==> config.mk <==
export PLATFORM = asap7
export DESIGN_NAME = lt1185_rail_sequencer
export DESIGN_NICKNAME = d
export VERILOG_FILES = /design/src/rtl/lt1185_seq_pkg.sv /design/src/rtl/lt1185_pgood_sync.sv /design/src/rtl/lt1185_rail_sequencer.sv
export SDC_FILE = /design/constraint.sdc
export NUM_CORES = 1
export LEC_CHECK = 0
export ABC_AREA = 1
export BUFFER_PORTS_ARGS = -buffer_cell BUFx2_ASAP7_75t_R
export CORE_MARGIN = 1
export CORE_UTILIZATION = 55
export CORNER = TC
export DETAILED_ROUTE_END_ITERATION = 8
export PLACE_DENSITY = 0.75
export SYNTH_ARGS = -nofsm -noshare
export SYNTH_HDL_FRONTEND = slang
export SYNTH_SLANG_ARGS = --single-unit
==> constraint.sdc <==
# times in ps, capacitances in fF
create_clock -name clk -period 510 [get_ports clk]
set_input_delay 0 -clock clk [delete_from_list [all_inputs] [get_ports clk]]
set_output_delay 0 -clock clk [all_outputs]
set_load 5 [all_outputs]
==> src/rtl/lt1185_seq_pkg.sv <==
// Shared definitions for the LT1185 rail sequencer.
//   seq_state_t  : sequencer FSM states
//   IDX_W        : width of the rail index and of fault_rail
//   RETRY_W      : width of the retry counter
//   RETRY_SAT    : saturation value of the retry counter
//   timer_width(): bits needed by a down-counter that must hold the largest
//                  of the three delay parameters
package lt1185_seq_pkg;

  typedef enum logic [2:0] {
    IDLE,
    RAMP_UP,
    SETTLE,
    ON,
    RAMP_DOWN,
    FAULT,
    BACKOFF,
    LOCKOUT
  } seq_state_t;

  localparam int IDX_W   = 3;
  localparam int RETRY_W = 4;
  localparam logic [RETRY_W-1:0] RETRY_SAT = 4'hF;

  function automatic int timer_width(input int a, input int b, input int c);
    int m;
    m = a;
    if (b > m) m = b;
    if (c > m) m = c;
    return $clog2(m + 1);
  endfunction

endpackage

==> src/rtl/lt1185_pgood_sync.sv <==
// Two-flop synchroniser for the asynchronous regulator power-good pins.
//   clk    in  system clock
//   rst_n  in  async active-low clear of both flop stages
//   pgood  in  WIDTH raw power-good pins
//   ps     out WIDTH synchronised power-good, two clk cycles behind pgood
module lt1185_pgood_sync #(
  parameter int WIDTH = 4
) (
  input  logic             clk,
  input  logic             rst_n,
  input  logic [WIDTH-1:0] pgood,
  output logic [WIDTH-1:0] ps
);

  logic [WIDTH-1:0] meta_reg;
  logic [WIDTH-1:0] sync_reg;

  always_ff @(posedge clk or negedge rst_n) begin
    if (!rst_n) begin
      meta_reg <= '0;
      sync_reg <= '0;
    end else begin
      meta_reg <= pgood;
      sync_reg <= meta_reg;
    end
  end

  assign ps = sync_reg;

endmodule

==> src/rtl/lt1185_rail_sequencer.sv <==
// Power sequencer for a bank of LT1185 regulator rails.
// Rails come up in index order, each one gated on its own power-good, and go
// down in reverse order. A rail losing power-good (or never reaching it) drops
// every rail at once, then the bank is retried after a back-off period until
// the retry budget is spent, at which point it locks out.
//   clk        in   system clock
//   rst_n      in   async active-low reset
//   pwr_req    in   1 = bring rails up, 0 = take rails down
//   pgood      in   N_RAILS async power-good pins
//   en         out  N_RAILS regulator enables
//   pwr_ok     out  all rails up and settled
//   fault      out  sticky fault flag (cleared on reaching ON or IDLE)
//   fault_rail out  index of the rail that caused the most recent fault
//   retry_cnt  out  faults since the last visit to IDLE (saturating)
//   lockout    out  retry budget exhausted, waiting for pwr_req=0
module lt1185_rail_sequencer
  import lt1185_seq_pkg::*;
#(
  parameter int N_RAILS     = 4,
  parameter int TIMEOUT_CYC = 1000,
  parameter int SETTLE_CYC  = 64,
  parameter int BACKOFF_CYC = 4096,
  parameter int MAX_RETRY   = 3
) (
  input  logic               clk,
  input  logic               rst_n,
  input  logic               pwr_req,
  input  logic [N_RAILS-1:0] pgood,
  output logic [N_RAILS-1:0] en,
  output logic               pwr_ok,
  output logic               fault,
  output logic [IDX_W-1:0]   fault_rail,
  output logic [RETRY_W-1:0] retry_cnt,
  output logic               lockout
);

  localparam int TIMER_W = timer_width(TIMEOUT_CYC, SETTLE_CYC, BACKOFF_CYC);

  // Reload values are one less than the dwell: the expiry is seen on the
  // cycle the counter already reads zero.
  localparam logic [TIMER_W-1:0] T_TIMEOUT = TIMER_W'(TIMEOUT_CYC - 1);
  localparam logic [TIMER_W-1:0] T_SETTLE  = TIMER_W'(SETTLE_CYC - 1);
  localparam logic [TIMER_W-1:0] T_BACKOFF = TIMER_W'(BACKOFF_CYC - 1);
  localparam logic [TIMER_W-1:0] T_ONE     = TIMER_W'(1);

  localparam logic [N_RAILS-1:0] RAIL0    = N_RAILS'(1);
  localparam logic [IDX_W-1:0]   LAST_IDX = IDX_W'(N_RAILS - 1);
  localparam logic [IDX_W-1:0]   IDX_ONE  = IDX_W'(1);
  localparam logic [RETRY_W-1:0] MAX_R    = RETRY_W'(MAX_RETRY);

  seq_state_t         state;
  logic [IDX_W-1:0]   idx;
  logic [TIMER_W-1:0] timer;

  logic [N_RAILS-1:0] ps;
  logic [N_RAILS-1:0] sel;
  logic               ps_sel;
  logic               timer_zero;
  logic               chk_state;
  logic               chk_cur;
  logic [N_RAILS-1:0] flt_mask;
  logic               flt_any;
  logic [IDX_W-1:0]   flt_rail;
  logic               timeout_hit;
  logic               fault_go;
  logic [IDX_W-1:0]   fault_src;

  lt1185_pgood_sync #(
    .WIDTH(N_RAILS)
  ) u_sync (
    .clk  (clk),
    .rst_n(rst_n),
    .pgood(pgood),
    .ps   (ps)
  );

  // One-hot select of the rail currently being stepped.
  assign sel        = RAIL0 << idx;
  assign ps_sel     = |(ps & sel);
  assign timer_zero = (timer == '0);

  // Rails below idx are always supervised; the rail at idx joins once its
  // own power-good has been seen (SETTLE and ON).
  assign chk_state = (state == RAMP_UP) || (state == SETTLE) || (state == ON);
  assign chk_cur   = (state == SETTLE) || (state == ON);

  generate
    for (genvar gi = 0; gi < N_RAILS; gi++) begin : g_flt
      assign flt_mask[gi] = chk_state && en[gi] && !ps[gi] &&
                            ((IDX_W'(gi) < idx) || (chk_cur && (IDX_W'(gi) == idx)));
    end
  endgenerate

  assign flt_any = |flt_mask;

  // Walk downward so the lowest failing rail is the one that sticks.
  always_comb begin
    flt_rail = '0;
    for (int j = N_RAILS - 1; j >= 0; j--) begin
      if (flt_mask[j]) flt_rail = IDX_W'(j);
    end
  end

  // A ramp timeout only counts if nothing of higher priority happens this
  // cycle: a supervised-rail fault, a request drop, or the rail arriving.
  assign timeout_hit = (state == RAMP_UP) && pwr_req && !ps_sel && timer_zero;
  assign fault_go    = flt_any || timeout_hit;
  assign fault_src   = flt_any ? flt_rail : idx;

  always_ff @(posedge clk or negedge rst_n) begin
    if (!rst_n) begin
      state      <= IDLE;
      idx        <= '0;
      timer      <= '0;
      en         <= '0;
      pwr_ok     <= 1'b0;
      fault      <= 1'b0;
      fault_rail <= '0;
      retry_cnt  <= '0;
      lockout    <= 1'b0;
    end else if (fault_go) begin
      // Drop every rail in the same edge that detects the problem.
      state      <= FAULT;
      en         <= '0;
      pwr_ok     <= 1'b0;
      fault      <= 1'b1;
      fault_rail <= fault_src;
      retry_cnt  <= (retry_cnt == RETRY_SAT) ? RETRY_SAT : retry_cnt + 4'd1;
    end else begin
      case (state)
        IDLE: begin
          if (pwr_req) begin
            state <= RAMP_UP;
            idx   <= '0;
            en    <= RAIL0;
            timer <= T_TIMEOUT;
          end
        end

        RAMP_UP: begin
          if (!pwr_req) begin
            state <= RAMP_DOWN;
            en    <= en & ~sel;
            timer <= T_SETTLE;
          end else if (ps_sel) begin
            state <= SETTLE;
            timer <= T_SETTLE;
          end else begin
            timer <= timer - T_ONE;
          end
        end

        SETTLE: begin
          if (!pwr_req) begin
            state <= RAMP_DOWN;
            en    <= en & ~sel;
            timer <= T_SETTLE;
          end else if (timer_zero) begin
            if (idx < LAST_IDX) begin
              state <= RAMP_UP;
              idx   <= idx + IDX_ONE;
              en    <= en | (sel << 1);
              timer <= T_TIMEOUT;
            end else begin
              state  <= ON;
              pwr_ok <= 1'b1;
              fault  <= 1'b0;
            end
          end else begin
            timer <= timer - T_ONE;
          end
        end

        ON: begin
          if (!pwr_req) begin
            state  <= RAMP_DOWN;
            pwr_ok <= 1'b0;
            en     <= en & ~sel;
            timer  <= T_SETTLE;
          end
        end

        // en[idx] is already low on entry; after the dwell step to idx-1.
        RAMP_DOWN: begin
          if (timer_zero) begin
            if (idx == '0) begin
              state     <= IDLE;
              retry_cnt <= '0;
              fault     <= 1'b0;
            end else begin
              idx   <= idx - IDX_ONE;
              en    <= en & ~(sel >> 1);
              timer <= T_SETTLE;
            end
          end else begin
            timer <= timer - T_ONE;
          end
        end

        // retry_cnt already holds the incremented count here.
        FAULT: begin
          if (retry_cnt < MAX_R) begin
            state <= BACKOFF;
            timer <= T_BACKOFF;
          end else begin
            state   <= LOCKOUT;
            lockout <= 1'b1;
          end
        end

        BACKOFF: begin
          if (timer_zero) begin
            if (pwr_req) begin
              state <= RAMP_UP;
              idx   <= '0;
              en    <= RAIL0;
              timer <= T_TIMEOUT;
            end else begin
              state     <= IDLE;
              retry_cnt <= '0;
              fault     <= 1'b0;
            end
          end else begin
            timer <= timer - T_ONE;
          end
        end

        LOCKOUT: begin
          if (!pwr_req) begin
            state     <= IDLE;
            lockout   <= 1'b0;
            retry_cnt <= '0;
            fault     <= 1'b0;
          end
        end

        default: begin
          state <= IDLE;
          en    <= '0;
        end
      endcase
    end
  end

endmodule
==> results.md <==
* Clock buffer count from CTS at 5
* Share of cells above drive strength 1 at 21.1%
* Routed length per instance at 1.73 µm
* First-pass GRT wire length at 1640 µm
* TritonCTS clock tree: built
* Detail Route M4 WL at 88 µm
* Clock group share of total power at 7.0%
* Vias in the first global route at 3492
* Comb power frac at 68.8%
* Crit-path max cell delay at 109 ps
* Cell depth of the worst flop-to-flop path at 12
* R2R Path End: state[1]
* Endpoints failing hold at 1
* Initial Utilization at 56.1%
* First DRT Iteration DRCs at 107
* Syn avg cell area at 0.120 µm²
* M2 wire length at 372 µm
* Max_cap viols at 0
* FMAX at 2060 MHz
* Minimum clock period at 486 ps
* Port Buffers at 20
* Reg power frac at 24.2%
* Startpoint types: flip-flop
* Vias at 3713
* R2r startpoint: idx[0]
* DIE AREA at 134 µm²
* M3 routed WL at 511 µm
* Largest net degree at the start of global routing at 42
* Main area contributors after synthesis: DFFASRHQNx1, NAND2x1, NOR2x1
* Worst endpoint required time at 549 ps
* Post-route ant nets at 0
* Sw Ratio at 53.1%
* Total GRT Usage at 9.38%
* GP Congestion at 0.589
* Outcome: finished, violations left
* Final net count at 508
* Register area share after synthesis at 30.9%
* Initial DRT Pass Iterations at 4
* Crit path max fanout at 13
* CTS root buffer: BUFx2
* Slew @ Worst Pin at 179 ps
* Final WL at 988 µm
* Slew Limit Fails at 0
* Core footprint at 89.8 µm²
* Critical-path top delay cell: DFFASRHQNx1
* Cell mode on critical path: NAND2x1
* CTS H-tree depth at 2
* Ys Warns at 1
* Final Setup Violations at 0
* WP data arrival at 526 ps
* Most frequent cells in the layout: INVx1, NAND2x1, NOR2x1
* Fin util at 63.7%
* ANT cells at 0
* Die height at 11.6 µm
* IO Pins at 21
* Site Rows at 35
* Internal at 328 µW
* Clk Latency, worst-skew pair at 58 ps
* Die width at 11.6 µm
* DRC at 0
* P_sw at 372 µW
* Failing checks: negative hold slack
* Final global-route overflow total at 0
* Critical-path cell list: NAND2x1 -> NOR2x1 -> NAND2x1 -> NAND2x1 -> NOR2x1 -> NAND2x1 -> OAI21x1 -> INVx2 -> AOI211x1 -> NAND2x2 -> NAND2x1 -> NAND2x1
* Clock Sink Count at 41
* WHS at -0.415 ps
* Post-Route Skew at 6.42 ps
* Largest register FFs at 13
* Syn Inst Count at 420
* CTS-repair resized insts at 0
* DP HPWL at 764 µm
* Clock transition at path regs at 43 ps
* Synth top area share at 30.9%
* CP Class: flip-flop to flip-flop
* P per Cell Area at 12200 nW/µm²
* Via density at 6.49
* Pwr Total at 700 µW
* Final Cycle Share at 95.4%
* Hold crit path type: primary input to asynchronous set/reset pin
* Worst R2R Setup Slack at 24 ps
* Layout area overhead at 13.5%
* Leading cell type in the layout, fill and taps excluded: INVx1
* Cell taking the most area after synthesis: DFFASRHQNx1
* Critical path capture point type: flip-flop
* Post-synthesis register bit count at 41
* Fin Setup TNS at 0 ps
* Leak pwr at 0.0404 µW
* Synth Cell Area at 50.4 µm²
* VDD IR max at 3.55 mV
* Clock Tree Buf Depth at 2
* Most flop-heavy register: timer
* RSZ-0062 raised after global routing: no
* Cell variety after synth at 34
* Max-Slew Margin vs Limit at 43.9%
worst max path at each step:
stage / endpoint / from / cells past startpoint / slack (ps)
6_report: state[1] / idx[0] / 12 / 24
5_1_grt: state[0] / idx[0] / 12 / 7
4_1_cts: state[1] / idx[0] / 12 / 31
3_5_place_dp: state[1] / idx[0] / 12 / 37
3_3_place_gp: state[0] / idx[0] / 12 / 40
2_1_floorplan: state[0] / timer[3] / 11 / 126
cell usage after synthesis:
cell type,number
INVx1,70
NAND2x1,55
NOR2x1,48
DFFASRHQNx1,41
AO21x1,38
OAI21x1,25
AOI21x1,20
AND3x1,18
OA21x2,13
NAND2x2,10
AND2x2,9
NAND3x1,8
BUFx2,7
OR3x1,7
OAI22x1,6
XOR2x2,6
INVx2,5
NOR3x1,5
AO32x1,4
BUFx3,4
NOR2x2,3
AND4x1,2
AO22x1,2
AOI22x1,2
OA211x2,2
OR4x1,2
AOI211x1,1
AOI221x1,1
BUFx4f,1
BUFx6f,1
INVx5,1
NAND3x2,1
TIEHIx1,1
XNOR2x2,1
final cells by class:
class / instances / area [µm²]
multi-input cells: 289 / 30.2
well taps: 70 / 2.04
fillers: 528 / 32.6
clock inverters: 3 / 0.262
repair buffers: 47 / 3.51
tie cells: 41 / 1.79
inverters: 76 / 3.46
flip-flops and latches: 41 / 15.5
clock buffers: 5 / 0.365
worst max-delay path: cells and delay by family, from the launching register on:
family / cells / cell delay (ps)
AOI/OAI and AO/OA: 2 / 108
DFF: 1 / 109
and+or+nand+nor: 9 / 196
buffers and inverters: 1 / 51
cell families (layout without fill, tap and decap cells):
family                 count (synthesis)  in the layout  synth area share, %
AO/OA/AOI/OAI                        114            114                 24.6
XOR/XNOR                               7              7                 2.23
other                                  1             41               0.0869
flip-flops                            41             41                 30.9
AND/OR/NAND/NOR                      168            168                 33.1
buffers and inverters                 89            131                 9.09
metrics by stage:
stage | worst slack (ps) | instance area, µm² | std cells
after floorplan | 126 | 52.1 | 460
after global placement | 40.0 | 55.0 | 543
after detailed placement | 36.8 | 55.0 | 543
after CTS | 30.6 | 57.1 | 571
after global routing | 6.98 | 57.2 | 572
final | 23.7 | 57.2 | 572
repair_timing:
| item | in CTS | in global routing |
|---|---|---|
| endpoints found under the hold margin | 45 | 1 |
| hold buffers | 20 | 1 |
| setup buffers | 0 | 0 |
power groups by stage:
stage          Clock (µW)  Sequential, µW  Combinational [µW]
5_1_grt              53.0             172                 506
3_5_place_dp            0             173                 476
3_3_place_gp            0             172                 473
2_1_floorplan           0             159                 434
4_1_cts              50.2             170                 481
6_report             49.0             170                 481
per-layer routing:
layer  share of wire (%)  vias to the layer above  global-route usage, %
M7                     0                        -                      0
M6                     0                        0                      0
M5                   1.6                        0                   2.00
M4                   8.9                       16                   2.14
M3                    52                      185                   19.7
M2                    38                     2039                   21.8
M1                     -                     1473                      -
No activity file was read; power rests on OpenSTA's default activity.
